<file path="src/rtl/median_pkg.sv">
`default_nettype none
// ============================================================================
// Module  : median_pkg
// Brief   : Shared limits, sideband token and compare-exchange helper.
// Rev     : 1.0  initial release
// ============================================================================
package median_pkg;

   localparam int c_min_window_size = 3;
   localparam int c_max_window_size = 9;
   localparam int c_max_data_width  = 32;

   typedef logic [c_max_data_width-1:0] sample_t;

   typedef struct packed {
      logic last;
      logic bypass;
      logic valid;
   } token_t;

   // True when the pair is out of order; caller moves min low, max high.
   function automatic logic cmp_exch_swap(input sample_t lo_in, input sample_t hi_in);
      return lo_in > hi_in;
   endfunction

   function automatic int median_index(input int window_size);
      return window_size / 2;
   endfunction

endpackage
`default_nettype wire

</file>
<file path="src/rtl/median_filter_stream_if.sv">
`default_nettype none
// ============================================================================
// Module  : median_filter_stream_if
// Brief   : Pixel in/out handshake bundle; MEDIAN_BYPASS_EN adds bypass.
// Rev     : 1.0  initial release
// ============================================================================
interface median_filter_stream_if #(
   parameter int DATA_WIDTH = 8,
   parameter int CHANNELS   = 3
);
   logic                           in_valid;
   logic                           in_ready;
   logic [CHANNELS*DATA_WIDTH-1:0] in_data;
   logic                           in_last;
`ifdef MEDIAN_BYPASS_EN
   logic                           bypass;
`endif
   logic                           out_valid;
   logic                           out_ready;
   logic [CHANNELS*DATA_WIDTH-1:0] out_data;
   logic                           out_last;

   modport master (
      output in_valid,
      output in_data,
      output in_last,
`ifdef MEDIAN_BYPASS_EN
      output bypass,
`endif
      input  in_ready,
      input  out_valid,
      input  out_data,
      input  out_last,
      output out_ready
   );

   modport slave (
      input  in_valid,
      input  in_data,
      input  in_last,
`ifdef MEDIAN_BYPASS_EN
      input  bypass,
`endif
      output in_ready,
      output out_valid,
      output out_data,
      output out_last,
      input  out_ready
   );
endinterface
`default_nettype wire

</file>
<file path="src/rtl/median_sort_net.sv">
`default_nettype none
// ============================================================================
// Module  : median_sort_net
// Brief   : Pipelined odd-even transposition sort of one channel's window.
// Rev     : 1.0  initial release
// ============================================================================
module median_sort_net
   import median_pkg::*;
#(
   parameter int WINDOW_SIZE = 3,
   parameter int DATA_WIDTH  = 8
) (
   input  logic                                  clk,
   input  logic                                  en_i,
   input  logic [WINDOW_SIZE-1:0][DATA_WIDTH-1:0] win_i,
   output logic [DATA_WIDTH-1:0]                 median_o
);
   localparam int c_mid = median_index(WINDOW_SIZE);

   typedef logic [WINDOW_SIZE-1:0][DATA_WIDTH-1:0] vec_t;

   function automatic vec_t cx_layer(input vec_t v, input int first);
      vec_t r;
      r = v;
      for (int i = first; i + 1 < WINDOW_SIZE; i += 2) begin
         if (cmp_exch_swap(sample_t'(v[i]), sample_t'(v[i+1]))) begin
            r[i]   = v[i+1];
            r[i+1] = v[i];
         end
      end
      return r;
   endfunction

   vec_t stage_q [WINDOW_SIZE];
   vec_t stage_d [WINDOW_SIZE];

   // Stage s pairs from index s%2: even layers first, then odd, alternating.
   always_comb begin
      stage_d[0] = cx_layer(win_i, 0);
      for (int s = 1; s < WINDOW_SIZE; s++) begin
         stage_d[s] = cx_layer(stage_q[s-1], s % 2);
      end
   end

   always_ff @(posedge clk) begin
      if (en_i) begin
         for (int s = 0; s < WINDOW_SIZE; s++) begin
            stage_q[s] <= stage_d[s];
         end
      end
   end

   assign median_o = stage_q[WINDOW_SIZE-1][c_mid];

endmodule
`default_nettype wire

</file>
<file path="src/rtl/median_filter_stream.sv">
`default_nettype none
// ============================================================================
// Module  : median_filter_stream
// Brief   : Streaming multi-channel sliding-window median; MEDIAN_BYPASS_EN
//           selects the centre tap per token instead of the median.
// Rev     : 1.0  initial release
// ============================================================================
module median_filter_stream
   import median_pkg::*;
#(
   parameter int WINDOW_SIZE = 3,
   parameter int DATA_WIDTH  = 8,
   parameter int CHANNELS    = 3
) (
   input  logic                  clk,
   input  logic                  rst,
   median_filter_stream_if.slave strm
);
   localparam int                 c_mid   = median_index(WINDOW_SIZE);
   localparam int                 c_cnt_w = $clog2(WINDOW_SIZE + 1);
   localparam logic [c_cnt_w-1:0] c_full  = c_cnt_w'(WINDOW_SIZE);

   typedef logic [CHANNELS-1:0][DATA_WIDTH-1:0] pixel_t;

   logic               advance;
   logic               accept;
   logic               issue;
   logic [c_cnt_w-1:0] fill_q;
   logic [c_cnt_w-1:0] fill_d;
   logic [c_cnt_w-1:0] fill_inc;
   token_t             tok_in;
   token_t             tok_q [WINDOW_SIZE];
   pixel_t             median;
   pixel_t             out_sel;
   logic               out_valid_q;
   logic               out_last_q;
   pixel_t             out_data_q;

   assign advance       = !(out_valid_q && !strm.out_ready);
   assign strm.in_ready = advance && !rst;
   assign accept        = strm.in_valid && strm.in_ready;

   always_comb begin
      fill_inc = (fill_q == c_full) ? fill_q : fill_q + c_cnt_w'(1);
      issue    = accept && (fill_inc == c_full);
      fill_d   = fill_q;
      if (accept) begin
         fill_d = strm.in_last ? '0 : fill_inc;
      end
   end

   always_comb begin
      tok_in       = '0;
      tok_in.valid = issue;
      tok_in.last  = strm.in_last;
`ifdef MEDIAN_BYPASS_EN
      tok_in.bypass = strm.bypass;
`endif
   end

   always_ff @(posedge clk) begin
      if (rst) begin
         fill_q <= '0;
         for (int i = 0; i < WINDOW_SIZE; i++) begin
            tok_q[i] <= '0;
         end
      end else begin
         fill_q <= fill_d;
         if (advance) begin
            tok_q[0] <= tok_in;
            for (int i = 1; i < WINDOW_SIZE; i++) begin
               tok_q[i] <= tok_q[i-1];
            end
         end
      end
   end

`ifdef MEDIAN_BYPASS_EN
   pixel_t centre;
   pixel_t ctr_q [WINDOW_SIZE];
`endif

   generate
      for (genvar c = 0; c < CHANNELS; c++) begin : g_ch
         logic [DATA_WIDTH-1:0]                  sample;
         logic [WINDOW_SIZE-2:0][DATA_WIDTH-1:0] hist_q;
         logic [WINDOW_SIZE-1:0][DATA_WIDTH-1:0] win;

         // win[0] is the sample being accepted; the oldest tap falls off the top.
         assign sample = strm.in_data[c*DATA_WIDTH +: DATA_WIDTH];
         assign win    = {hist_q, sample};

         always_ff @(posedge clk) begin
            if (rst) begin
               hist_q <= '0;
            end else if (accept) begin
               hist_q <= win[WINDOW_SIZE-2:0];
            end
         end

         median_sort_net #(
            .WINDOW_SIZE (WINDOW_SIZE),
            .DATA_WIDTH  (DATA_WIDTH)
         ) u_sort (
            .clk      (clk),
            .en_i     (advance),
            .win_i    (win),
            .median_o (median[c])
         );

`ifdef MEDIAN_BYPASS_EN
         assign centre[c] = win[c_mid];
`endif
      end
   endgenerate

`ifdef MEDIAN_BYPASS_EN
   // Centre tap rides alongside the sort network so both paths align.
   always_ff @(posedge clk) begin
      if (advance) begin
         ctr_q[0] <= centre;
         for (int i = 1; i < WINDOW_SIZE; i++) begin
            ctr_q[i] <= ctr_q[i-1];
         end
      end
   end

   assign out_sel = tok_q[WINDOW_SIZE-1].bypass ? ctr_q[WINDOW_SIZE-1] : median;
`else
   assign out_sel = median;
`endif

   always_ff @(posedge clk) begin
      if (rst) begin
         out_valid_q <= 1'b0;
         out_last_q  <= 1'b0;
         out_data_q  <= '0;
      end else if (advance) begin
         out_valid_q <= tok_q[WINDOW_SIZE-1].valid;
         out_last_q  <= tok_q[WINDOW_SIZE-1].valid && tok_q[WINDOW_SIZE-1].last;
         if (tok_q[WINDOW_SIZE-1].valid) begin
            out_data_q <= out_sel;
         end
      end
   end

   assign strm.out_valid = out_valid_q;
   assign strm.out_last  = out_last_q;
   assign strm.out_data  = out_data_q;

endmodule
`default_nettype wire

</file>
<file path="src/flat_wrapper.sv">
// flat-port wrapper written by rule: the top's interface ports become plain ports
module median_filter_stream_flat import median_pkg::*;
#(
   parameter int WINDOW_SIZE = 3,
   parameter int DATA_WIDTH  = 8,
   parameter int CHANNELS    = 3
)
  (clk, rst, strm_in_valid, strm_in_data, strm_in_last, strm_in_ready, strm_out_valid, strm_out_data, strm_out_last, strm_out_ready);
  median_filter_stream_if #(.DATA_WIDTH(DATA_WIDTH), .CHANNELS(CHANNELS)) strm_i ();
  input  logic clk;
  input  logic rst;
  input wire logic [$bits(strm_i.in_valid)-1:0] strm_in_valid;
  input wire logic [$bits(strm_i.in_data)-1:0] strm_in_data;
  input wire logic [$bits(strm_i.in_last)-1:0] strm_in_last;
  output wire logic [$bits(strm_i.in_ready)-1:0] strm_in_ready;
  output wire logic [$bits(strm_i.out_valid)-1:0] strm_out_valid;
  output wire logic [$bits(strm_i.out_data)-1:0] strm_out_data;
  output wire logic [$bits(strm_i.out_last)-1:0] strm_out_last;
  input wire logic [$bits(strm_i.out_ready)-1:0] strm_out_ready;
  assign strm_i.in_valid = strm_in_valid;
  assign strm_i.in_data = strm_in_data;
  assign strm_i.in_last = strm_in_last;
  assign strm_in_ready = strm_i.in_ready;
  assign strm_out_valid = strm_i.out_valid;
  assign strm_out_data = strm_i.out_data;
  assign strm_out_last = strm_i.out_last;
  assign strm_i.out_ready = strm_out_ready;
  median_filter_stream #(.WINDOW_SIZE(WINDOW_SIZE), .DATA_WIDTH(DATA_WIDTH), .CHANNELS(CHANNELS)) u_core (.clk(clk), .rst(rst), .strm(strm_i));
endmodule
</file>
<file path="config.mk">
export PLATFORM = ihp-sg13g2
export DESIGN_NAME = median_filter_stream_flat
export DESIGN_NICKNAME = d
export VERILOG_FILES = /design/src/rtl/median_pkg.sv /design/src/rtl/median_filter_stream_if.sv /design/src/rtl/median_sort_net.sv /design/src/rtl/median_filter_stream.sv /design/src/flat_wrapper.sv
export SDC_FILE = /design/constraint.sdc
export NUM_CORES = 1
export LEC_CHECK = 0
export ABC_AREA = 1
export BUFFER_PORTS_ARGS = -buffer_cell sg13g2_buf_2
export CORE_MARGIN = 25
export CORE_UTILIZATION = 45
export CTS_CLUSTER_SIZE = 7
export DETAILED_ROUTE_END_ITERATION = 12
export HOLD_SLACK_MARGIN = 0.12
export PLACE_DENSITY = 0.76
export SLEW_MARGIN = 0
export SYNTH_ARGS = -nofsm -noshare
export SYNTH_HDL_FRONTEND = slang
export SYNTH_SLANG_ARGS = --single-unit
</file>
<file path="constraint.sdc">
create_clock -name clk -period 1.1 [get_ports clk]
set_input_delay 0 -clock clk [delete_from_list [all_inputs] [get_ports clk]]
set_output_delay 0 -clock clk [all_outputs]
set_load 0.03 [all_outputs]
</file>
* Word-level counts from Yosys, hierarchy flattened
Memories as Yosys holds them, arrays and structs flattened. A register that Yosys moved wholly into a read port is not among the register bits.
Index checks and enable logic that the tools add are counted.
** Storage, ports and cells
- Register bits after elaboration :: 52
- Memory bits (writable) :: 225
- Output and inout bits :: 27
- Logic and storage cells :: 57
- Memories kept :: 4
** Cells by class
- $add $sub $neg :: 1
- Order comparisons :: 9
- Eq/ne operators :: 2
- Mux-type cells :: 19
- Bitwise logic cells :: 4
- Reduce and logical (&&, ||, !) cells :: 9
** Memories
- u_core.g_ch[0].u_sort.stage_q :: depth 3, width 24, rd ports 3, clocked after Yosys merged registers in 1, write ports 3, line median_sort_net.sv:34 : vec_t stage_q [WINDOW_SIZE];
- u_core.g_ch[1].u_sort.stage_q :: depth 3, width 24, rd ports 3, clocked after Yosys merged registers in 1, write ports 3, line median_sort_net.sv:34
- u_core.g_ch[2].u_sort.stage_q :: depth 3, width 24, rd ports 3, clocked after Yosys merged registers in 1, write ports 3, line median_sort_net.sv:34
- u_core.tok_q :: depth 3, width 3, rd ports 3, clocked after Yosys merged registers in 0, write ports 3, line median_filter_stream.sv:32 : token_t tok_q [WINDOW_SIZE];
** Operators with widths (number)
- 2-to-1 mux 16 bit :: 9
- greater-than comparator 8 bit :: 9
- 2-to-1 mux 3 bit :: 3
- logical AND 1 bit :: 5
- 2-to-1 mux 1 bit :: 5
- equality test 2 bit (second input constant) :: 2
- 2-to-1 mux 2 bit :: 2
- logical NOT 1 bit :: 3
- OR 1 bit :: 3
- adder 2 x 1 -> 2 bit (second input constant) :: 1
- AND reduction 2 bit :: 1
- inverter 1 bit :: 1

* Longest topological paths before layout
Gate-level depths: netlist (run 1).
- Word-level depth :: 7
- Mapped depth :: 14

* Cells and area by module
Synthesis (run 1) repeated with hierarchy kept, for this count alone.
** Second synthesis, totals
- Cells, all modules :: 1491
- Area, all modules :: 21728.7 µm²
** By module, submodules not included
- median_sort_net :: instances 3, cells each 376, area each 5132.7 µm², seq. area each 2351.5 µm²
- median_filter_stream :: instances 1, cells each 363, area each 6330.4 µm², seq. area each 4017.1 µm²

* Worst setup path after synthesis (run 1)
No wires, ideal clock.
- Path kind :: reg-to-reg
- Start :: register u_core.out_valid_q, in the netlist u_core.strm.out_valid, read port of u_core.tok_q
- End :: register u_core.g_ch[0].hist_q[0] in the netlist's numbering
- Setup time :: 0.128 ns
- Arrival time :: 1.068 ns
- Data required time :: 0.972 ns
- Path slack :: -0.096 ns
- Stages on the path, launching flop included :: 9
- Path through :: dfrbpq_1 -> nor2b_1 -> buf_4 -> nor2_2 -> nand2_1 -> buf_2 -> buf_2 -> buf_2 -> o21ai_1
** Between the ends
- Word-level cells in the longest chain between the ends :: 4
** RTL lines
- start: declaration :: line median_filter_stream.sv:35 : logic out_valid_q;
- logical AND 1 bit :: line median_filter_stream.sv:39 : assign advance = !(out_valid_q && !strm.out_ready);
- logical NOT 1 bit :: line median_filter_stream.sv:39
- logical AND 1 bit :: line median_filter_stream.sv:40 : assign strm.in_ready = advance && !rst;
- net strm_in_ready :: line flat_wrapper.sv:15 : output wire logic [$bits(strm_i.in_ready)-1:0] strm_in_ready;
- logical AND 1 bit :: line median_filter_stream.sv:41 : assign accept = strm.in_valid && strm.in_ready;
- end signal: assignment :: line median_filter_stream.sv:97 : hist_q <= win[WINDOW_SIZE-2:0];
- end: declaration :: line median_filter_stream.sv:86 : logic [WINDOW_SIZE-2:0][DATA_WIDTH-1:0] hist_q;
The timed path passes the listed nets, and every way through them passes these cells.
A chain may end at the register's enable or synchronous reset.

==> results of run 1 <==
## synthesized netlist by cell type
| master | number | area, um2 |
|---|---|---|
| a21o_1 | 3 | 38.10 |
| a21oi_1 | 94 | 852.8 |
| a21oi_2 | 1 | 14.52 |
| a221oi_1 | 2 | 29.03 |
| a22oi_1 | 12 | 130.2 |
| and3_1 | 2 | 25.40 |
| buf_1 | 47 | 341.1 |
| buf_2 | 16 | 145.2 |
| buf_4 | 4 | 58.06 |
| buf_8 | 5 | 117.9 |
| dfrbpq_1 | 226 | 11070 |
| inv_1 | 162 | 881.8 |
| inv_2 | 4 | 29.03 |
| inv_4 | 3 | 32.66 |
| mux2_1 | 6 | 108.9 |
| nand2_1 | 308 | 2235 |
| nand2_2 | 26 | 283.0 |
| nand2b_1 | 15 | 136.1 |
| nand3_1 | 207 | 1878 |
| nand3b_1 | 1 | 12.70 |
| nand4_1 | 5 | 54.43 |
| nor2_1 | 96 | 696.7 |
| nor2_2 | 2 | 21.77 |
| nor2b_1 | 12 | 108.9 |
| nor3_1 | 14 | 127.0 |
| nor3_2 | 5 | 81.65 |
| nor4_1 | 2 | 21.77 |
| nor4_2 | 3 | 65.32 |
| o21ai_1 | 118 | 1070 |
| tiehi | 1 | 7.258 |
| xnor2_1 | 6 | 87.09 |
| xor2_1 | 2 | 29.03 |
## metrics by stage
stage	hold WS, ps	TNS [ps]
global placement	178.7	-1458
global route	151.4	-13970
CTS	125.7	-3418
detailed placement	177.5	-5912
finish	173.0	-6435
floorplan	99.39	-391.8
## cell families after synthesis
family                 Yosys count
other                            1
AO/OA/AOI/OAI                  230
XOR/XNOR                         8
buffers and inverters          241
AND/OR/NAND/NOR                698
multiplexers                     6
flip-flops                     226
## area by class of cell
type / instances / area [um2]
clock buffers: 53 / 2094
multi-input cells: 942 / 8493
repair buffers: 407 / 4297
fillers: 2241 / 16690
tie cells: 226 / 1640
inverters: 169 / 985.2
flip-flops and latches: 226 / 11120
## final timing paths
kind | start | depth (start not counted) | endpoint
worst max-delay path | u_core.g_ch[1].hist_q[7] | 11 | u_core.g_ch[1].u_sort.stage_q[0][6]
worst min-delay path | strm_in_data[7] | 6 | u_core.g_ch[0].u_sort.stage_q[0][15]
worst max register to register | u_core.g_ch[1].hist_q[7] | 11 | u_core.g_ch[1].u_sort.stage_q[0][6]
worst min register to register | u_core.g_ch[2].u_sort.stage_q[2][9] | 2 | u_core.strm.out_data[17]
## cells in the final DEF, fill, tap and decap left out, types with 43 or more instances in the layout
cell	n
nand2_1	241
tiehi	226
buf_1	218
nand3_1	207
dfrbpq_1	199
inv_1	143
o21ai_1	118
buf_2	104
nand2_2	93
a21oi_1	89
nor2_1	82
buf_16	46
buf_8	43
## flip-flops by register name, indices dropped and copies added (netlist names)
name	count
u_core.strm.out_valid	1
u_core.strm.out_data	24
u_core.strm.out_last	1
u_core.tok_q	6
u_core.g_ch.hist_q	48
u_core.fill_q	2
u_core.g_ch.u_sort.stage_q	144
## critical path: stages (launching register included)
cell and delay (ps):
dfrbpq_2 200, nand2_2 50, nor2b_2 90, a221oi_1 130, nand4_1 200, buf_4 140
nand2_2 70, buf_2 90, buf_1 60, nand2_1 50, nand3_1 50, nand2_1 50
## metal layers
layer	vias up	GRT usage (%)	part of all wire, %
Metal5	-	0	0
Metal1	5771	-	-
Metal3	258	11.10	38
Metal2	4687	20.48	58
Metal4	0	0.05587	3.5
## report_power, final
group | switching (uW) | internal [uW] | total [uW]
sequential | 452 | 12600 | 13100
clock | 2700 | 6020 | 8710
combinational | 2040 | 1670 | 3710
total | 5190 | 20300 | 25500
## timing repair
item / CTS / global route
hold endpoints to repair: 81 / 2
pin swaps: 48 / 55
hold buffers: 28 / 1
gates cloned: 0 / 0
gates resized for setup: 89 / 124
setup buffers: 36 / 38
endpoints found under the setup margin: 145 / 150
==> flow_summary.toml, run 1 <==
[run_status]
outcome = "finished, violations left"
violations = "setup timing"

[final_layout]
fin_util_pct = 63.18
final_cells = 2023
antenna_cells = 0
final_area_um2 = 28630
drive_above_1_share_pct = 19.72
num-nets-final = 2043
syn2layout_area_growth_pct = 37.69

[floorplan]
io_pins = 56
initial_core_util_pct = 45.88
die_w_um = 265.0
row_count = 56
tap_cells = 0
core_um2 = 45320
die_area_um2 = 70200
die_h_um = 265.0

[global_route]
grt-ovfl-total = 0
grt_pass1_vias = 10760
grtUsageTotal_pct = 7.658
grt_max_degree = 9
grt_pass1_wl_um = 65640
antenna_found_initial = 0

[synth]
synthXorXnorAreaFrac_pct = 0.5585
ys_warn_count = 1
synth-simple-area-share_pct = 27.64
synth_mux_area_share_pct = 0.5236
ys_ff_latch = 226
syn_area_um2 = 20790
netlist_instances = 1410
synth_comb_area_leader = "simple AND/OR/NAND/NOR gates"
synth.distinct_cells = 32
yosysSeqAreaShare_pct = 53.25
syn_avg_cell_area_um2 = 14.75
synth-compound-area-share_pct = 10.27

[route]
routed_wl_um = 41510
viasPerCell = 5.297
drt_pass1_iterations = 5
drc = 0
metal3_length_um = 15970
dr.first_iter.drc_count = 529
wl_per_cell_um = 20.52
metal2_length_um = 24080
vias = 10720
route.metal4.wl_um = 1462
ant_nets = 0

[clock_network]
cts_buffers = 42
cts.sinks = 226
htreeDepth = 3
cts.clk_slew.worst_paths_ps = 30
clk_path_buf_depth = 3
cts_root_buffer = "buf_8"
cts_tree = "done"
clk-insertion-delay-late_ps = 300

[critical_path]
worstPathMaxFanout = 5
crit_path_end_kind = "register"
r2r_slack_ps = -210
worstPathArrival_ps = 1490
required_ps = 1280
crit_path_start_kind = "register"
critPathKind = "register to register"

[sta]
timing.fmax_mhz = 763.1
drv_slew = 0
timing_hold_violations_final = 0
post-route-period-util_pct = 119.1
rsz0062_at_grt = "yes"
worstMarginPinSlew_ps = 306.0
layout_setup_ws_ps = -210.4
slew-limit-headroom_pct = 87.80
drv_fanout = 0
clock_skew_ps = 9.434
layout_min_cycle_time_ps = 1310
setup_viol = 83

[placed_design]
place_congestion = 0.4953
dp_slack_ps = -122.2
port-buffer-count = 55
placedCellCount = 1874
dp_hpwl_um = 29370
placed_cell_area_um2 = 24580

[power_and_ir_drop]
p_leak_uw = 1.261
finalPower_uw = 25510
ir_worst_vdd_mv = 22.31
pwr_density_cell_nw_per_um2 = 891.0

[flow_run]
cap_violations = 0

[min_path]
hold_class = "input port to register"
No activity file was read; power rests on OpenSTA's default activity.
==> run 2: changes to the inputs <==
PLACE_DENSITY = 0.73   (was 0.76)
clock period = 1.52 ns   (was 1.1 ns; I/O delays follow)
==> flow_summary.toml, run 2 (synthesized netlist as in run 1, its figures left out) <==
[sta]
drv_fanout = 0
timing.fmax_mhz = 727.6
setup_viol = 0
layout_setup_ws_ps = 145.6
layout_min_cycle_time_ps = 1374
clock_skew_ps = 8.369
tns_ps = 0
fin_hold_ws_ps = 198.2
post-route-period-util_pct = 90.42
slew-limit-headroom_pct = 86.12
drv_slew = 0
worstMarginPinSlew_ps = 348.1
timing_hold_violations_final = 0
rsz0062_at_grt = "no"

[route]
route.metal4.wl_um = 970
routed_wl_um = 36880
wl_per_cell_um = 20.25
viasPerCell = 5.362
drt_pass1_iterations = 4
dr.first_iter.drc_count = 415
ant_nets = 0
vias = 9764
drc = 0
metal3_length_um = 15490
metal2_length_um = 20420

[clock_network]
htreeDepth = 3
cts_tree = "done"
clk-insertion-delay-late_ps = 310
cts.sinks = 226
cts_root_buffer = "buf_8"
clk_path_buf_depth = 3
cts_buffers = 42
cts.clk_slew.worst_paths_ps = 20

[global_route]
antenna_found_initial = 0
grtUsageTotal_pct = 6.955
grt_pass1_vias = 9730
grt_max_degree = 9
grt_pass1_wl_um = 59230
grt-ovfl-total = 0

[critical_path]
critPathKind = "register to register"
r2r_slack_ps = 150
crit_path_start_kind = "register"
crit_path_end_kind = "register"
r2r_cells = 9
worstReg2RegEnd = "u_core.g_ch[1].u_sort.stage_q[0][14]"
worstPathMaxFanout = 8
worstReg2RegStart = "u_core.g_ch[1].hist_q[7]"
worstPathArrival_ps = 1560
required_ps = 1700

[final_layout]
largest_reg_flops = 144
layout.cells.most_common = "nand2_1"
top_register = "u_core.g_ch.u_sort.stage_q"
antenna_cells = 0
num-nets-final = 1844
syn2layout_area_growth_pct = 24.28
final_cell_mix = "nand2_1, dfrbpq_1, tiehi, nand3_1, inv_1"
drive_above_1_share_pct = 9.500
fill_cells = 2455

[power_and_ir_drop]
clkPwrFrac_pct = 35.4
p_comb_share_pct = 11.0
ir_worst_vdd_mv = 13.24
pwr_density_cell_nw_per_um2 = 681.6
switching_share_pct = 19.47
pwr-share-seq_pct = 53.6
p_leak_uw = 1.375
intPower_uw = 14180
power.net_switching_uw = 3428

[min_path]
min_from = "strm_in_valid"
min_path_cells = 4
hold_end = "u_core.g_ch[0].hist_q[6]"
hold_class = "input port to register"

[floorplan]
die_area_um2 = 70200
die_h_um = 265.0
row_count = 56
core_um2 = 45320
initial_core_util_pct = 45.88
die_w_um = 265.0
io_pins = 56
tap_cells = 0

[flow_run]
cap_violations = 0

[placed_design]
port-buffer-count = 55
dp_hpwl_um = 28310
place_congestion = 0.4954
dp_slack_ps = 130.3

[run_status]
outcome = "finished clean"
[run 2: repair_timing]
| item | in CTS | in global routing |
|---|---|---|
| hold buffers | 28 | 0 |
| gates resized for setup | 0 | 3 |
| endpoints found under the hold margin | 81 | 0 |
| setup endpoints to repair | 0 | 11 |
| setup buffers | 0 | 0 |
[run 2: worst max path at each step]
stage,start,endpoint,slack [ps]
4_1_cts,u_core.g_ch[0].hist_q[7],u_core.g_ch[0].u_sort.stage_q[0][14],120
3_3_place_gp,u_core.g_ch[0].hist_q[6],u_core.g_ch[0].u_sort.stage_q[0][14],160
2_1_floorplan,u_core.strm.out_valid,u_core.g_ch[0].hist_q[0],320
6_report,u_core.g_ch[1].hist_q[7],u_core.g_ch[1].u_sort.stage_q[0][14],150
3_5_place_dp,u_core.g_ch[0].hist_q[7],u_core.g_ch[0].u_sort.stage_q[0][14],130
5_1_grt,u_core.g_ch[2].u_sort.stage_q[1][10],u_core.g_ch[2].u_sort.stage_q[2][8],20
[run 2: per-stage QoR]
| step | total power, uW | std cells | cell area [um2] | utilization, % |
|---|---|---|---|---|
| detailed placement | 11360 | 1743 | 23290 | 51.40 |
| global placement | 11270 | 1743 | 23290 | 51.40 |
| global route | 18290 | 1821 | 25840 | 57.03 |
| floorplan | 10860 | 1635 | 22430 | - |
| CTS | 17690 | 1821 | 25820 | 56.98 |
| finish | 17610 | 1821 | 25840 | 57.03 |
[run 2: critical path, stage by stage, from the launching register on]
cell and delay (ps):
dfrbpq_1 180, nor2_1 100, nor2b_1 70, a221oi_1 150, nand4_1 200, buf_1 180
buf_1 150, nand3_1 80, nand3_1 100, nand2_1 40
[run 2: power by group through the flow]
stage	registers [uW]	logic, uW	clock network [uW]
floorplan	9390	1470	0
global placement	9490	1790	0
detailed placement	9510	1850	0
finish	9450	1930	6240
CTS	9460	1920	6320
global route	9520	2220	6560
[run 2: cell type report]
cell class                      instances  area (um2)  share of cell area (%)
Sequential cell                       226       11070                   42.84
Multi-Input combinational cell        942        8130                   31.46
Clock buffer                           50        2072                   8.018
Timing Repair Buffer                  208        1985                   7.681
Tie cell                              226        1640                   6.347
Inverter                              169       943.5                   3.651
[run 2: metal layers]
metal	part of all wire [%]	track usage (%)
Metal5	0	0
Metal2	55	17.81
Metal4	2.6	0.2111
Metal3	42	10.57
==> run 3: changes to the inputs <==
CTS_CLUSTER_SIZE = 8   (was 7)
SYNTH_HIERARCHICAL = 1   (was unset)
==> flow_summary.toml, run 3 <==
[run_status]
outcome = "finished clean"

[synth]
synth_flop_cell = "dfrbpq_1"
synthTopCellsByCount = "nand2_1, nand3_1, dfrbpq_1"
synth_top_area_cell = "dfrbpq_1"
synth_top_area_share_pct = 50.95
yosys.cell_count.top_type = "nand2_1"
syn_avg_cell_area_um2 = 14.57
synth.distinct_cells = 27
netlist_instances = 1491
syn_area_um2 = 21730
synthTopCellsByArea = "dfrbpq_1, nand2_1, nand3_1, o21ai_1, nand2_2"
ys_warn_count = 11
ys_ff_latch = 226
yosysSeqAreaShare_pct = 50.95

[critical_path]
r2r_slack_ps = 110
critPathKind = "register to register"
worstPathArrival_ps = 1580
worstReg2RegStart = "u_core/g_ch[1].hist_q[3]"
crit_path_start_kind = "register"
worstPathMaxFanout = 8
crit_path_end_kind = "register"
startpoint = "u_core/g_ch[1].hist_q[3]"
required_ps = 1690

[clock_network]
cts.sinks = 226
clk_path_buf_depth = 3
cts.clk_slew.worst_paths_ps = 30
cts_buffers = 38
clk-insertion-delay-late_ps = 290
cts_tree = "done"
htreeDepth = 3
cts_root_buffer = "buf_8"

[min_path]
hold_class = "input port to register"
min_from = "strm_in_data[12]"

[route]
drt_pass1_iterations = 4
routed_wl_um = 38160
metal3_length_um = 14980
metal2_length_um = 22240
drc = 0
route.metal4.wl_um = 933
ant_nets = 0
vias = 9992
dr.first_iter.drc_count = 607
viasPerCell = 5.407
wl_per_cell_um = 20.65

[placed_design]
dp_hpwl_um = 29750
place_congestion = 0.5010
placedCellCount = 1774
port-buffer-count = 55

[sta]
slew-limit-headroom_pct = 88.74
tns_ps = 0
worstMarginPinSlew_ps = 282.3
post-route-period-util_pct = 92.63
drv_fanout = 0
clock_skew_ps = 5.766
timing_hold_violations_final = 0
timing.fmax_mhz = 710.2
rsz0062_at_grt = "no"
setup_viol = 0
drv_slew = 0
layout_min_cycle_time_ps = 1408

[floorplan]
die_w_um = 269.7
initial_core_util_pct = 46.08
die_area_um2 = 72760
io_pins = 56
core_um2 = 47160
tap_cells = 0
die_h_um = 269.7
row_count = 57

[global_route]
grt_pass1_wl_um = 61850
grt_pass1_vias = 10010
grtUsageTotal_pct = 6.927
grt-ovfl-total = 0
antenna_found_initial = 0
grt_max_degree = 9

[final_layout]
final_cell_mix = "nand2_1, nand3_1, dfrbpq_1, tiehi, inv_1"
antenna_cells = 0
num-nets-final = 1875
top_register = "u_core/g_ch.u_sort/stage_q"
syn2layout_area_growth_pct = 19.20
drive_above_1_share_pct = 12.01
largest_reg_flops = 144
layout.cells.most_common = "nand2_1"
final_cells = 1848

[flow_run]
cap_violations = 0

[power_and_ir_drop]
pwr_density_cell_nw_per_um2 = 652.4
ir_worst_vdd_mv = 38.63
p_leak_uw = 1.475
## run 3: cell count changes in the layout (fill, tap and decap cells not counted), sizes merged, moves of 20 or more
cell   change
nor3      +23
a21oi     -74
buf       -30
nand2    +115
inv       -25
o21ai     -27
nand3     +20
## run 3: per-stage QoR
step,hold slack [ps],setup slack [ps],power (uW),utilization [%],cell area (um2)
6_report,269.7,112.0,16900,54.92,25900
5_1_grt,256.9,2.558,17570,54.92,25900
4_1_cts,242.6,134.1,16960,54.88,25880
3_5_place_dp,190.6,148.4,11540,50.22,23680
3_3_place_gp,188.1,181.9,11440,50.22,23680
2_1_floorplan,102.8,441.5,11110,-,23340
## run 3: worst max-delay path: stages (launching register included)
cell	delay [ps]
dfrbpq_1	220
inv_2	60
nand2_2	40
nand2_2	60
nor2_2	80
nor2b_1	120
nand4_1	220
nand2_2	160
buf_2	180
nand2_2	60
nand3_1	40
nand2_1	40
## run 3: worst paths after layout
check / end / depth (start not counted)
setup / recovery: u_core/g_ch[1].u_sort/stage_q[0][8] / 11
hold reg to reg: u_core/g_ch[2].u_sort/stage_q[0][28] / 2
setup reg to reg: u_core/g_ch[1].u_sort/stage_q[0][8] / 11
hold / removal: u_core/g_ch[1].hist_q[4] / 4
## run 3: cell families after synthesis
| logic type | Yosys count | share of synthesized area [%] |
|---|---|---|
| other cells | 4 | 0.1336 |
| mux | 6 | 0.5010 |
| compound gates | 133 | 5.776 |
| buf+inv | 239 | 8.250 |
| flops | 226 | 50.95 |
| simple gates | 868 | 33.38 |
| xor+xnor | 15 | 1.002 |
## run 3: what timing repair did
item                                   CTS  global route
resized for setup                        0             3
endpoints found under the hold margin   90             0
setup buffers                            0             2
hold buffers                            30             0
setup endpoints to repair                0             8
## run 3: where the power goes
group	switching, uW	total (uW)	internal [uW]
combinational	1270	2050	778
sequential	333	9490	9160
clock	1770	5360	3580
## run 3: layout make-up
type	count	area, um2
sequential	226	11070
fill	2634	21260
clock buffer	42	1709
timing repair buffer	188	1784
multi-input combinational	1022	8836
inverter	144	860.0
tie	226	1640
## run 3: metal layers
metal	vias to the layer above	share of wire [%]	track usage (%)
Metal5	-	0	0
Metal4	0	2.4	0.1064
Metal3	190	39	9.977
Metal2	4344	58	18.54
Metal1	5458	-	-
